## src/rtl/rgb2gray_pkg.sv

```systemverilog
// Shared definitions for the streaming RGB-to-grayscale converter:
// mode encodings, the 8-bit reference weights and their rescaling helper.
package rgb2gray_pkg;

  typedef enum logic [1:0] {
    MODE_LUMA   = 2'd0,
    MODE_AVG    = 2'd1,
    MODE_GREEN  = 2'd2,
    MODE_CUSTOM = 2'd3
  } mode_e;

  // Channel slots in the packed pixel, lowest slice first.
  localparam int CH_B = 0;
  localparam int CH_G = 1;
  localparam int CH_R = 2;

  localparam int W_LUMA_R  = 77;
  localparam int W_LUMA_G  = 150;
  localparam int W_LUMA_B  = 29;
  localparam int W_AVG_R   = 85;
  localparam int W_AVG_G   = 86;
  localparam int W_AVG_B   = 85;
  localparam int W_GREEN_R = 0;
  localparam int W_GREEN_G = 256;
  localparam int W_GREEN_B = 0;

  function automatic int scale_weight(input int w8, input int coef_w);
    if (coef_w >= 8) begin
      return w8 << (coef_w - 8);
    end
    return w8 >> (8 - coef_w);
  endfunction

  // Built-in weight for one channel; custom mode is resolved by the caller.
  function automatic int mode_weight(input mode_e mode, input int chan, input int coef_w);
    int w8;
    w8 = 0;
    case (mode)
      MODE_LUMA:  w8 = (chan == CH_R) ? W_LUMA_R  : (chan == CH_G) ? W_LUMA_G  : W_LUMA_B;
      MODE_AVG:   w8 = (chan == CH_R) ? W_AVG_R   : (chan == CH_G) ? W_AVG_G   : W_AVG_B;
      MODE_GREEN: w8 = (chan == CH_R) ? W_GREEN_R : (chan == CH_G) ? W_GREEN_G : W_GREEN_B;
      default:    w8 = 0;
    endcase
    return scale_weight(w8, coef_w);
  endfunction

endpackage

```

## src/rtl/rgb2gray_stream_if.sv

```systemverilog
// Pixel-in / gray-out stream bundle plus the config and counter sideband.
interface rgb2gray_stream_if #(
    parameter int CH_W   = 8,
    parameter int COEF_W = 8,
    parameter int CNT_W  = 32
);
  logic                cfg_ld_i;
  logic [1:0]          mode_i;
  logic [COEF_W-1:0]   coef_r_i;
  logic [COEF_W-1:0]   coef_g_i;
  logic [COEF_W-1:0]   coef_b_i;
  logic                valid_i;
  logic                ready_o;
  logic [3*CH_W-1:0]   RgbColor_i;
  logic                last_i;
  logic                valid_o;
  logic                ready_i;
  logic [CH_W-1:0]     GrayColor_o;
  logic                last_o;
  logic [CNT_W-1:0]    count_o;
  logic                clear_i;

  modport slave (
    input  cfg_ld_i, mode_i, coef_r_i, coef_g_i, coef_b_i,
    input  valid_i, RgbColor_i, last_i, ready_i, clear_i,
    output ready_o, valid_o, GrayColor_o, last_o, count_o
  );

  modport master (
    output cfg_ld_i, mode_i, coef_r_i, coef_g_i, coef_b_i,
    output valid_i, RgbColor_i, last_i, ready_i, clear_i,
    input  ready_o, valid_o, GrayColor_o, last_o, count_o
  );
endinterface

```

## src/rtl/rgb2gray_mac_stage.sv

```systemverilog
// Second pipeline stage: sums the weighted products, rounds half up,
// saturates to the channel width and holds the result under backpressure.
module rgb2gray_mac_stage #(
    parameter int CH_W   = 8,
    parameter int COEF_W = 8
) (
  input  logic                             clk_i,
  input  logic                             rst_i,
  input  logic                             s1_valid,
  input  logic [3*(CH_W+COEF_W+1)-1:0]     s1_prod,
  input  logic                             s1_last,
  input  logic                             dn_ready,
  output logic                             adv,
  output logic                             gray_valid,
  output logic [CH_W-1:0]                  gray,
  output logic                             gray_last
);

  localparam int PW = CH_W + COEF_W + 1;
  localparam int SW = PW + 2;
  localparam int RW = SW - COEF_W;
  localparam logic [SW-1:0] RND = SW'(1) << (COEF_W - 1);

  logic [SW-1:0]   sum;
  logic [RW-1:0]   res;
  logic [CH_W-1:0] sat;
  logic            valid_reg;
  logic            last_reg;
  logic [CH_W-1:0] gray_reg;

  always_comb begin
    sum = SW'(s1_prod[0 +: PW]) + SW'(s1_prod[PW +: PW]) + SW'(s1_prod[2*PW +: PW]) + RND;
  end

  assign res = RW'(sum >> COEF_W);
  assign sat = (|res[RW-1:CH_W]) ? {CH_W{1'b1}} : res[CH_W-1:0];

  // The stage may take new data when empty or when its current beat leaves.
  assign adv = ~valid_reg | dn_ready;

  always_ff @(posedge clk_i) begin
    if (rst_i) begin
      valid_reg <= 1'b0;
      last_reg  <= 1'b0;
      gray_reg  <= '0;
    end else if (adv) begin
      valid_reg <= s1_valid;
      if (s1_valid) begin
        gray_reg <= sat;
        last_reg <= s1_last;
      end
    end
  end

  assign gray_valid = valid_reg;
  assign gray       = gray_reg;
  assign gray_last  = last_reg;

endmodule

```

## src/rtl/rgb2gray_stream.sv

```systemverilog
// Streaming RGB-to-grayscale converter: config registers, product stage,
// the add/round/saturate stage and the output transfer counter.
module rgb2gray_stream
  import rgb2gray_pkg::*;
#(
    parameter int CH_W   = 8,
    parameter int COEF_W = 8,
    parameter int CNT_W  = 32
) (
  input  logic                clk_i,
  input  logic                rst_i,
  rgb2gray_stream_if.slave    s
);

  localparam int WW = COEF_W + 1;
  localparam int PW = CH_W + COEF_W + 1;

  mode_e               mode_reg;
  logic [COEF_W-1:0]   coef_reg [3];
  logic                v1_reg;
  logic                last1_reg;
  logic [3*PW-1:0]     prod_bus;
  logic                adv1;
  logic                adv2;
  logic                take;
  logic                xfer;
  logic [CNT_W-1:0]    count_reg;
  logic                gray_valid;
  logic [CH_W-1:0]     gray;
  logic                gray_last;

  always_ff @(posedge clk_i) begin
    if (rst_i) begin
      mode_reg <= MODE_LUMA;
      for (int i = 0; i < 3; i++) begin
        coef_reg[i] <= '0;
      end
    end else if (s.cfg_ld_i) begin
      mode_reg       <= mode_e'(s.mode_i);
      coef_reg[CH_R] <= s.coef_r_i;
      coef_reg[CH_G] <= s.coef_g_i;
      coef_reg[CH_B] <= s.coef_b_i;
    end
  end

  assign adv1 = ~v1_reg | adv2;
  assign take = s.valid_i & adv1;

  // Products are formed at acceptance, so each pixel keeps the weights
  // that were live when it entered even if the config changes later.
  genvar gi;
  generate
    for (gi = 0; gi < 3; gi++) begin : g_ch
      logic [CH_W-1:0] ch;
      logic [WW-1:0]   w;
      logic [PW-1:0]   prod_reg;

      assign ch = s.RgbColor_i[gi*CH_W +: CH_W];

      always_comb begin
        w = WW'(mode_weight(mode_reg, gi, COEF_W));
        if (mode_reg == MODE_CUSTOM) begin
          w = {1'b0, coef_reg[gi]};
        end
      end

      always_ff @(posedge clk_i) begin
        if (rst_i) begin
          prod_reg <= '0;
        end else if (take) begin
          prod_reg <= PW'(ch) * PW'(w);
        end
      end

      assign prod_bus[gi*PW +: PW] = prod_reg;
    end
  endgenerate

  always_ff @(posedge clk_i) begin
    if (rst_i) begin
      v1_reg    <= 1'b0;
      last1_reg <= 1'b0;
    end else if (adv1) begin
      v1_reg <= s.valid_i;
      if (s.valid_i) begin
        last1_reg <= s.last_i;
      end
    end
  end

  rgb2gray_mac_stage #(
    .CH_W   (CH_W),
    .COEF_W (COEF_W)
  ) u_mac (
    .clk_i      (clk_i),
    .rst_i      (rst_i),
    .s1_valid   (v1_reg),
    .s1_prod    (prod_bus),
    .s1_last    (last1_reg),
    .dn_ready   (s.ready_i),
    .adv        (adv2),
    .gray_valid (gray_valid),
    .gray       (gray),
    .gray_last  (gray_last)
  );

  assign xfer = gray_valid & s.ready_i;

  // A clear coinciding with a transfer still counts that transfer.
  always_ff @(posedge clk_i) begin
    if (rst_i) begin
      count_reg <= '0;
    end else if (s.clear_i) begin
      count_reg <= xfer ? CNT_W'(1) : '0;
    end else if (xfer) begin
      count_reg <= count_reg + CNT_W'(1);
    end
  end

  assign s.ready_o     = adv1;
  assign s.valid_o     = gray_valid;
  assign s.GrayColor_o = gray;
  assign s.last_o      = gray_last;
  assign s.count_o     = count_reg;

endmodule

```

## src/flat_wrapper.sv

```systemverilog
// flat-port wrapper written by rule: the top's interface ports become plain ports
module rgb2gray_stream_flat import rgb2gray_pkg::*;
#(
    parameter int CH_W   = 8,
    parameter int COEF_W = 8,
    parameter int CNT_W  = 32
)
  (clk_i, rst_i, s_cfg_ld_i, s_mode_i, s_coef_r_i, s_coef_g_i, s_coef_b_i, s_valid_i, s_RgbColor_i, s_last_i, s_ready_i, s_clear_i, s_ready_o, s_valid_o, s_GrayColor_o, s_last_o, s_count_o);
  rgb2gray_stream_if #(.CH_W(CH_W), .COEF_W(COEF_W), .CNT_W(CNT_W)) s_i ();
  input  logic clk_i;
  input  logic rst_i;
  input wire logic [$bits(s_i.cfg_ld_i)-1:0] s_cfg_ld_i;
  input wire logic [$bits(s_i.mode_i)-1:0] s_mode_i;
  input wire logic [$bits(s_i.coef_r_i)-1:0] s_coef_r_i;
  input wire logic [$bits(s_i.coef_g_i)-1:0] s_coef_g_i;
  input wire logic [$bits(s_i.coef_b_i)-1:0] s_coef_b_i;
  input wire logic [$bits(s_i.valid_i)-1:0] s_valid_i;
  input wire logic [$bits(s_i.RgbColor_i)-1:0] s_RgbColor_i;
  input wire logic [$bits(s_i.last_i)-1:0] s_last_i;
  input wire logic [$bits(s_i.ready_i)-1:0] s_ready_i;
  input wire logic [$bits(s_i.clear_i)-1:0] s_clear_i;
  output wire logic [$bits(s_i.ready_o)-1:0] s_ready_o;
  output wire logic [$bits(s_i.valid_o)-1:0] s_valid_o;
  output wire logic [$bits(s_i.GrayColor_o)-1:0] s_GrayColor_o;
  output wire logic [$bits(s_i.last_o)-1:0] s_last_o;
  output wire logic [$bits(s_i.count_o)-1:0] s_count_o;
  assign s_i.cfg_ld_i = s_cfg_ld_i;
  assign s_i.mode_i = s_mode_i;
  assign s_i.coef_r_i = s_coef_r_i;
  assign s_i.coef_g_i = s_coef_g_i;
  assign s_i.coef_b_i = s_coef_b_i;
  assign s_i.valid_i = s_valid_i;
  assign s_i.RgbColor_i = s_RgbColor_i;
  assign s_i.last_i = s_last_i;
  assign s_i.ready_i = s_ready_i;
  assign s_i.clear_i = s_clear_i;
  assign s_ready_o = s_i.ready_o;
  assign s_valid_o = s_i.valid_o;
  assign s_GrayColor_o = s_i.GrayColor_o;
  assign s_last_o = s_i.last_o;
  assign s_count_o = s_i.count_o;
  rgb2gray_stream #(.CH_W(CH_W), .COEF_W(COEF_W), .CNT_W(CNT_W)) u_core (.clk_i(clk_i), .rst_i(rst_i), .s(s_i));
endmodule
```

## config.mk

```make
export PLATFORM = ihp-sg13g2
export DESIGN_NAME = rgb2gray_stream_flat
export DESIGN_NICKNAME = d
export VERILOG_FILES = /design/src/rtl/rgb2gray_pkg.sv /design/src/rtl/rgb2gray_stream_if.sv /design/src/rtl/rgb2gray_mac_stage.sv /design/src/rtl/rgb2gray_stream.sv /design/src/flat_wrapper.sv
export SDC_FILE = /design/constraint.sdc
export NUM_CORES = 1
export LEC_CHECK = 0
export ABC_CLOCK_PERIOD_IN_PS = 7700
export BUFFER_PORTS_ARGS = -buffer_cell sg13g2_buf_2
export CORE_ASPECT_RATIO = 1.1
export CORE_UTILIZATION = 70
export DETAILED_ROUTE_END_ITERATION = 8
export GPL_ROUTABILITY_DRIVEN = 0
export PLACE_DENSITY = 0.95
export REMOVE_ABC_BUFFERS = 1
export SKIP_LAST_GASP = 1
export SLEW_MARGIN = 20
export SYNTH_ARGS = -nofsm -noshare
export SYNTH_HDL_FRONTEND = slang
export SYNTH_SLANG_ARGS = --single-unit
```

## constraint.sdc

```tcl
create_clock -name clk_i -period 7.7 [get_ports clk_i]
set_input_delay 0.385 -clock clk_i [delete_from_list [all_inputs] [get_ports clk_i]]
set_output_delay 0.385 -clock clk_i [all_outputs]
set_load 0.02 [all_outputs]
```

==> results of run 1 <==
==> metrics by stage <==
stage               hold WS (ns)  instance area, µm²  std cells  power [mW]
global placement           0.280               30200       2698        1.78
detailed placement         0.293               30200       2698        1.83
global route               0.159               31700       2757        2.88
CTS                        0.167               31700       2757        2.74
floorplan                  0.266               28000       2419        1.62
finish                     0.185               31700       2757        2.76
==> synthesized netlist by cell type, drive strengths merged, types with 26 or more instances <==
| master | count | area [µm²] |
|---|---|---|
| nand2 | 380 | 2770 |
| buf | 318 | 3100 |
| a21oi | 244 | 2250 |
| nor2 | 236 | 1720 |
| xnor2 | 207 | 3000 |
| o21ai | 203 | 1840 |
| dfrbpq | 118 | 5780 |
| nand3 | 111 | 1010 |
| and2 | 108 | 980 |
| xor2 | 84 | 1220 |
| inv | 78 | 430 |
| nand2b | 65 | 590 |
| a22oi | 61 | 662 |
| nor3 | 60 | 588 |
| a21o | 59 | 749 |
| a221oi | 49 | 711 |
| or2 | 42 | 383 |
| nand4 | 40 | 435 |
| nor2b | 38 | 345 |
| and3 | 33 | 419 |
| mux2 | 26 | 472 |
==> area by class of cell <==
type | instances | share of cell area (%)
multi-input cells | 2105 | 65.9
flip-flops and latches | 118 | 18.2
repair buffers | 279 | 6.94
clock buffers | 49 | 4.74
tie cells | 118 | 2.70
inverters | 78 | 1.35
clock inverters | 10 | 0.171
==> routing by layer <==
layer | wire length [µm] | share of wire [%]
Metal5 | 493 | 0.72
Metal4 | 9200 | 13
Metal3 | 25900 | 38
Metal2 | 33000 | 48
==> kinds of logic after synthesis <==
group / after synthesis / share of synthesized area (%)
compound gates: 616 / 20.5
xor+xnor: 291 / 14.0
buf+inv: 396 / 11.7
flops: 118 / 19.1
mux: 26 / 1.56
other cells: 1 / 0.0240
simple gates: 1172 / 33.1
==> power groups by stage <==
stage / sequential (mW) / clock, mW / combinational [mW]
detailed placement: 0.952 / 0 / 0.877
global placement: 0.949 / 0 / 0.829
finish: 0.948 / 0.890 / 0.921
global route: 0.953 / 0.925 / 1.01
floorplan: 0.952 / 0 / 0.664
CTS: 0.947 / 0.890 / 0.900
==> worst max path at each step <==
stage | start | to | slack (ns) | cells past startpoint
after floorplan | u_core.mode_reg[1] | u_core.g_ch[1].prod_reg[13] | 3.66 | 17
after global placement | u_core.mode_reg[0] | u_core.g_ch[1].prod_reg[14] | 3.99 | 23
after detailed placement | u_core.mode_reg[0] | u_core.g_ch[1].prod_reg[13] | 3.79 | 23
after CTS | u_core.mode_reg[0] | u_core.g_ch[1].prod_reg[13] | 3.75 | 23
after global routing | u_core.mode_reg[0] | u_core.g_ch[1].prod_reg[14] | 3.36 | 23
final | u_core.mode_reg[0] | u_core.g_ch[1].prod_reg[14] | 3.66 | 23
==> worst register-to-register path, stage by stage, from the launching register on <==
cell and delay [ns]:
dfrbpq_1 0.20, buf_1 0.16, buf_1 0.17, buf_1 0.21, buf_1 0.19, buf_1 0.21, buf_1 0.19, nand3_1 0.20
nand2_1 0.14, nand2_1 0.10, a221oi_1 0.23, or3_1 0.16, a21o_1 0.14, and3_1 0.16, nor2_1 0.07, a221oi_1 0.27
a221oi_1 0.18, nor3_2 0.12, or2_2 0.13, a21oi_2 0.13, o21ai_1 0.11, nand4_1 0.19, mux2_1 0.16, nand2b_1 0.07
==> results.json, run 1 <==
{
  "min-delay-start": "s_coef_g_i[4]",
  "grtUsageTotal_pct": 15.0,
  "layout_min_cycle_time_ns": 4.04,
  "rrSetupSlack_ns": 3.66,
  "violations": "fanout limit",
  "p_int_mw": 1.89,
  "final-hold-violation-count": 0,
  "setup_viol": 0,
  "io_buffers": 99,
  "hold_buffers": 0,
  "gr-usage-metal3_pct": 19.9,
  "largest_reg_flops": 48,
  "die_width_um": 233,
  "worstHoldEndpoint": "u_core.coef_reg[0][12]",
  "num_rows": 57,
  "syn_area_mm2": 0.0302,
  "rr_startpoint": "u_core.mode_reg[0]",
  "fin_setup_tns_ns": 0,
  "ys_seq_area_share_pct": 19.1,
  "synth_ff_type": "dfrbpq_1",
  "swShare_pct": 31.5,
  "overflow": 0,
  "num_vias": 18972,
  "via_per_inst": 6.88,
  "worst_pin_slew_ns": 0.616,
  "final_nets": 2806,
  "io_pins": 100,
  "seq_area_mm2": 0.00578,
  "numClockSinks": 118,
  "holdPathStages": 3,
  "wl_um": 68600,
  "multiInputGateArea_mm2": 0.0209,
  "cts_buffers": 49,
  "path_class": "register to register",
  "antennaDiodeCount": 0,
  "drt_iter0_markers": 1789,
  "finalMaxSlewViolations": 0,
  "worst-path-buf-inv": 6,
  "cp_max_fo": 8,
  "die_h_um": 253,
  "timing.rr.end": "u_core.g_ch[1].prod_reg[14]",
  "p_sw_uw": 870,
  "cts_tree": "built",
  "insertion_delay_ns": 0.37,
  "reg2regPathDepth": 23,
  "fmax_ghz": 0.248,
  "postCtsSetupRepairBufs": 0,
  "powerDensity_mw_per_mm2": 86.9,
  "layout_common_cells": "nand2_1, a21oi_1, nor2_1",
  "clockPowerShare_pct": 32.3,
  "cp_cell_sequence": "buf_1 > buf_1 > buf_1 > buf_1 > buf_1 > buf_1 > nand3_1 > nand2_1 > nand2_1 > a221oi_1 > or3_1 > a21o_1 > and3_1 > nor2_1 > a221oi_1 > a221oi_1 > nor3_2 > or2_2 > a21oi_2 > o21ai_1 > nand4_1 > mux2_1 > nand2b_1",
  "ir_worst_vdd_v": 0.00518,
  "fin_ws_ns": 3.66,
  "tap_cells": 0,
  "placeableCoreArea_mm2": 0.0426,
  "fanout_violations": 1,
  "fin_crit_sh_pct": 52.4,
  "layout_commonest_cell": "nand2_1",
  "maxCapViolations": 0,
  "avgSynthCellArea_um2": 11.5,
  "place_hpwl_um": 51400,
  "crit_path_top_delay_cell": "a221oi_1",
  "clk_pin_slew_worst_paths_ns": 0.03,
  "rsz0062_at_grt": "false",
  "cp_data_required_time_ns": 7.95,
  "start_kind": "register",
  "grt_use_metal4_pct": 2.29,
  "critPathArrivalTime_ns": 4.29,
  "cts-root-buf": "buf_8",
  "first_global_vias": 17192,
  "cp_common_cell": "buf_1",
  "drt_first_pass_iters": 5,
  "post-place-ws_ns": 3.79,
  "seq_power_share_pct": 34.4,
  "cts_repair_resize_count": 0,
  "hold_path_class": "primary input to register",
  "finClkSkew_ns": 0.0114,
  "synth_cell_type_count": 37,
  "grt_pass1_wl_um": 109000,
  "status": "finished with violations",
  "p_leak_nw": 871,
  "crit_path_max_incr_delay_ns": 0.27,
  "nFillCells": 1931,
  "relSlewSlack_pct": 75.4,
  "post-route-util_pct": 74.5,
  "top_usage_layer": "Metal2",
  "power.combinational.fraction_pct": 33.4,
  "antenna_left": 0,
  "cts_buffer_depth": 3,
  "dieArea_mm2": 0.0590,
  "antenna_found_initial": 0,
  "area.growth.synth_to_final_pct": 5.00,
  "cp-end-kind": "register",
  "grtUsagemetal2_pct": 40.0,
  "cp_top_family": "simple AND/OR/NAND/NOR gates",
  "postSynthCellCount": 2620,
  "yosysWarnings": 1,
  "post_drt_wl_per_cell_um": 24.9,
  "drive_gt1_share_pct": 6.17,
  "grt_start_max_net_pins": 17,
  "drc_errors": 0,
  "htreeDepth": 5,
  "start_util_pct": 71.0,
  "synth_seq_cells": 118
}
(Power assumes the default switching activity.)
==> inputs of run 2 (changes only) <==
Settings changed: ABC_CLOCK_PERIOD_IN_PS 7700 to 3940, CORE_UTILIZATION 70 to 65, PLACE_DENSITY 0.95 to 0.92.
Clock period 7.7 ns to 3.94 ns, I/O delays scaled along.
==> results.json, run 2 (synthesis results as in run 1) <==
{
  "post_drt_wl_per_cell_um": 23.9,
  "path_class": "register to register",
  "antenna_found_initial": 0,
  "final_nets": 2823,
  "cp_max_fo": 8,
  "final_cells": 2774,
  "numClockSinks": 118,
  "critPathArrivalTime_ns": 3.89,
  "hold_path_class": "primary input to register",
  "fin_crit_sh_pct": 92.2,
  "relSlewSlack_pct": 80.1,
  "cts_buffers": 49,
  "routed-wl-metal4_um": 7450,
  "drt_iter0_markers": 1666,
  "die_width_um": 241,
  "fanout_violations": 1,
  "drc_errors": 0,
  "area.growth.synth_to_final_pct": 5.78,
  "htreeDepth": 5,
  "antennaDiodeCount": 0,
  "place_inst": 2703,
  "insertion_delay_ns": 0.38,
  "cts_buffer_depth": 3,
  "ir_worst_vdd_v": 0.00399,
  "cp_data_required_time_ns": 4.20,
  "p_leak_nw": 1020,
  "grt_pass1_wl_um": 106000,
  "finalMaxSlewViolations": 0,
  "worst_pin_slew_ns": 0.499,
  "cp-end-kind": "register",
  "grtUsageTotal_pct": 13.5,
  "io_buffers": 99,
  "timing.rr.end": "u_core.g_ch[1].prod_reg[14]",
  "cts-root-buf": "buf_8",
  "placeableCoreArea_mm2": 0.0457,
  "layout_commonest_cell": "nand2_1",
  "rsz0062_at_grt": "false",
  "status": "finished with violations",
  "overflow": 0,
  "first_global_vias": 16774,
  "worstSetupEndpoint": "u_core.g_ch[1].prod_reg[14]",
  "violations": "fanout limit",
  "finClkSkew_ns": 0.0236,
  "grt_start_max_net_pins": 17,
  "fin_setup_tns_ns": 0,
  "die_h_um": 261,
  "wl_metal3_um": 25600,
  "reg2regPathDepth": 20,
  "via_per_inst": 6.67,
  "num_rows": 59,
  "io_pins": 100,
  "wl_um": 66400,
  "place_hpwl_um": 51100,
  "antenna_left": 0,
  "setup_viol": 0,
  "tap_cells": 0,
  "maxCapViolations": 0,
  "rrSetupSlack_ns": 0.31,
  "wl_metal2_um": 33000,
  "num_vias": 18501,
  "cts_tree": "built",
  "clk_pin_slew_worst_paths_ns": 0.03,
  "layout_min_cycle_time_ns": 3.63,
  "start_kind": "register",
  "rr_startpoint": "u_core.mode_reg[0]",
  "final-hold-violation-count": 0,
  "largest_reg_flops": 48,
  "drt_first_pass_iters": 5,
  "start_util_pct": 66.1,
  "powerDensity_mw_per_mm2": 168,
  "worstSetupStartpoint": "u_core.mode_reg[0]",
  "dieArea_mm2": 0.0628,
  "fmax_ghz": 0.275,
  "layout_common_cells": "nand2_1, a21oi_1, nor2_1",
  "drive_gt1_share_pct": 6.20
}
==> run 2: cell count changes in the layout (fill, tap and decap cells not counted), sizes merged <==
cell	before	now
dlygate4sd3	0	12
buf	328	333
==> run 2: metal layers <==
metal   vias to the layer above  part of all wire, %  global-route usage, %
Metal3                     1199                   39                   18.3
Metal2                     8280                   50                   35.9
Metal1                     8999                    -                      -
Metal5                        -                 0.45                  0.199
Metal4                       23                   11                   1.75
==> run 2: area by class of cell <==
type / instances / area [µm²]
clock buffers: 49 / 1500
clock inverters: 10 / 54.4
fillers: 2310 / 13700
inverters: 78 / 430
multi-input cells: 2105 / 20900
flip-flops and latches: 118 / 5780
tie cells: 118 / 856
repair buffers: 296 / 2440
==> run 2: worst min-delay path by stage <==
stage / to / start / depth (start not counted) / slack (ns)
final: u_core.coef_reg[0][18] / s_coef_r_i[2] / 3 / 0.01
after global routing: u_core.coef_reg[0][18] / s_coef_r_i[2] / 3 / 0.001
after CTS: u_core.coef_reg[0][6] / s_coef_b_i[6] / 3 / 0.001
after detailed placement: u_core.last1_reg / u_core.last1_reg / 2 / 0.29
after global placement: u_core.g_ch[0].prod_reg[9] / u_core.g_ch[0].prod_reg[9] / 2 / 0.29
after floorplan: u_core.coef_reg[0][0] / rst_i / 1 / 0.25
==> run 2: worst max-delay path, cell delays in order (launching register included) <==
cell and delay [ns]:
dfrbpq_1 0.25, buf_1 0.19, buf_1 0.18, buf_1 0.20
nor2b_1 0.10, nand2b_1 0.09, a221oi_1 0.26, o21ai_1 0.16
a221oi_1 0.27, xor2_1 0.20, and3_1 0.18, o21ai_1 0.07
a221oi_1 0.28, a221oi_1 0.18, nor3_2 0.12, or2_2 0.13
a21oi_2 0.12, o21ai_1 0.12, nand4_1 0.17, mux2_1 0.16
nand2b_1 0.08
==> run 2: repair_timing <==
item                       4_1_cts  5_1_grt
hold endpoints to repair        10        2
gates resized for setup          0        0
setup buffers                    0        0
setup endpoints to repair        0        0
hold buffers                    10        2
==> run 2: metrics by stage <==
step	total power, mW	area [µm²]	hold slack (ns)	setup WS, ns	util [%]
after floorplan	3.16	28000	0.250	-0.103	-
after global placement	3.48	30200	0.286	0.654	66.1
after detailed placement	3.57	30200	0.294	0.507	66.1
after CTS	5.34	31900	0.000966	0.473	69.9
after global routing	5.63	32000	0.00114	0.116	70.0
final	5.38	32000	0.0105	0.309	70.0
==> run 2: power by group <==
group / switching, mW / internal (mW)
combinational: 1.05 / 0.721
clock: 0.540 / 1.21
sequential: 0.0863 / 1.77
total: 1.68 / 3.70
==> inputs of run 3 (changes only) <==
Settings changed: CORE_ASPECT_RATIO 1.1 to default, MAX_ROUTING_LAYER from default to Metal4, TNS_END_PERCENT from default to 5.
==> results.json, run 3 (synthesis results as in run 1) <==
{
  "fin_crit_sh_pct": 90.1,
  "first_global_vias": 17186,
  "fanout_violations": 1,
  "tap_cells": 0,
  "die_width_um": 251,
  "worst_pin_slew_ns": 0.487,
  "path_class": "register to register",
  "cts-root-buf": "buf_8",
  "clockPowerShare_pct": 32.4,
  "via_per_inst": 6.69,
  "area.growth.synth_to_final_pct": 6.00,
  "finClkSkew_ns": 0.0134,
  "postCtsSetupRepairBufs": 0,
  "antennaDiodeCount": 0,
  "wl_um": 66000,
  "cts_buffer_depth": 3,
  "relSlewSlack_pct": 80.6,
  "htreeDepth": 5,
  "ir_worst_vdd_v": 0.00362,
  "grt_start_max_net_pins": 17,
  "p_total_mw": 5.38,
  "io_buffers": 99,
  "swShare_pct": 31.2,
  "layout_commonest_cell": "nand2_1",
  "fin_ws_ns": 0.390,
  "routed-wl-metal4_um": 6780,
  "layout_common_cells": "nand2_1, a21oi_1, nor2_1",
  "power.combinational.fraction_pct": 33.0,
  "largest_reg_flops": 48,
  "drc_errors": 0,
  "cts_tree": "built",
  "layout_min_cycle_time_ns": 3.55,
  "cp-end-kind": "register",
  "dieArea_mm2": 0.0628,
  "wl_metal3_um": 27500,
  "p_leak_nw": 1030,
  "seq_power_share_pct": 34.5,
  "start_kind": "register",
  "post_drt_wl_per_cell_um": 23.8,
  "hold_path_class": "primary input to register",
  "p_int_mw": 3.70,
  "powerDensity_mw_per_mm2": 168,
  "post-place-ws_ns": 0.425,
  "final_nets": 2827,
  "final-hold-violation-count": 0,
  "status": "finished with violations",
  "antenna_found_initial": 0,
  "cts_repair_resize_count": 0,
  "antenna_left": 0,
  "insertion_delay_ns": 0.38,
  "violations": "fanout limit",
  "drt_first_pass_iters": 7,
  "p_sw_mw": 1.67,
  "finalMaxSlewViolations": 0,
  "grt_pass1_wl_um": 106000,
  "drt_iter0_markers": 1665,
  "io_pins": 100,
  "numClockSinks": 118,
  "critPathArrivalTime_ns": 3.77,
  "drive_gt1_share_pct": 6.19,
  "setup_viol": 0,
  "die_h_um": 251,
  "overflow": 0,
  "num_rows": 56,
  "placeableCoreArea_mm2": 0.0455,
  "cp_max_fo": 7,
  "start_util_pct": 66.4,
  "num_vias": 18592,
  "fin_setup_tns_ns": 0,
  "wl_metal2_um": 31800,
  "grtUsageTotal_pct": 18.9,
  "clk_pin_slew_worst_paths_ns": 0.03,
  "place_hpwl_um": 50600,
  "fmax_ghz": 0.282,
  "rsz0062_at_grt": "false",
  "cts_buffers": 49,
  "maxCapViolations": 0,
  "cp_data_required_time_ns": 4.16
}
-- run 3: worst paths after layout --
| check | depth (start not counted) | slack (ns) | startpoint | end |
|---|---|---|---|---|
| max | 18 | 0.39 | u_core.mode_reg[0] | u_core.g_ch[2].prod_reg[15] |
| min | 3 | 0.01 | s_coef_b_i[0] | u_core.coef_reg[0][0] |
| max reg2reg | 18 | 0.39 | u_core.mode_reg[0] | u_core.g_ch[2].prod_reg[15] |
| min reg2reg | 2 | 0.31 | u_core.u_mac.gray[0] | u_core.u_mac.gray[0] |
-- run 3: what timing repair did --
item	CTS	global route
setup endpoints to repair	0	0
hold buffers	16	0
hold endpoints to repair	16	0
-- run 3: power groups by stage --
stage / logic, mW / registers, mW / clock network [mW]
floorplan: 1.30 / 1.86 / 0
global placement: 1.63 / 1.86 / 0
detailed placement: 1.70 / 1.86 / 0
CTS: 1.74 / 1.85 / 1.75
global route: 1.94 / 1.87 / 1.82
finish: 1.78 / 1.86 / 1.74
-- run 3: worst max-delay path: stages, from the launching register on --
cell	delay (ns)
dfrbpq_1	0.23
buf_1	0.20
nand2_2	0.20
a221oi_1	0.37
xnor2_1	0.23
a21oi_1	0.10
o21ai_1	0.23
a221oi_1	0.14
nor4_1	0.30
xnor2_1	0.16
xnor2_1	0.16
a22oi_1	0.11
o21ai_1	0.17
and2_1	0.14
or3_1	0.18
a21oi_1	0.09
nand2_1	0.09
a21o_1	0.13
a221oi_1	0.17
-- run 3: through the flow --
step                hold slack [ns]  cells  instance area (µm²)  utilization [%]
CTS                         0.00186   2778                32000             70.4
global placement              0.287   2703                30200             66.4
floorplan                     0.250   2419                28000                -
global route               0.000945   2778                32000             70.4
detailed placement            0.297   2703                30200             66.4
finish                       0.0113   2778                32000             70.4
-- run 3: metal layers --
metal,global-route usage [%],share of wire (%),vias up
Metal1,-,-,9001
Metal3,20.1,42,1244
Metal4,0.788,10,0
Metal5,-,0,-
Metal2,35.5,48,8347
-- run 3: layout make-up --
| type | count | area [µm²] |
|---|---|---|
| Clock buffer | 49 | 1500 |
| Tie cell | 118 | 856 |
| Inverter | 78 | 430 |
| Sequential cell | 118 | 5780 |
| Multi-Input combinational cell | 2105 | 20900 |
| Clock inverter | 10 | 54.4 |
| Fill cell | 2205 | 13500 |
| Timing Repair Buffer | 300 | 2510 |
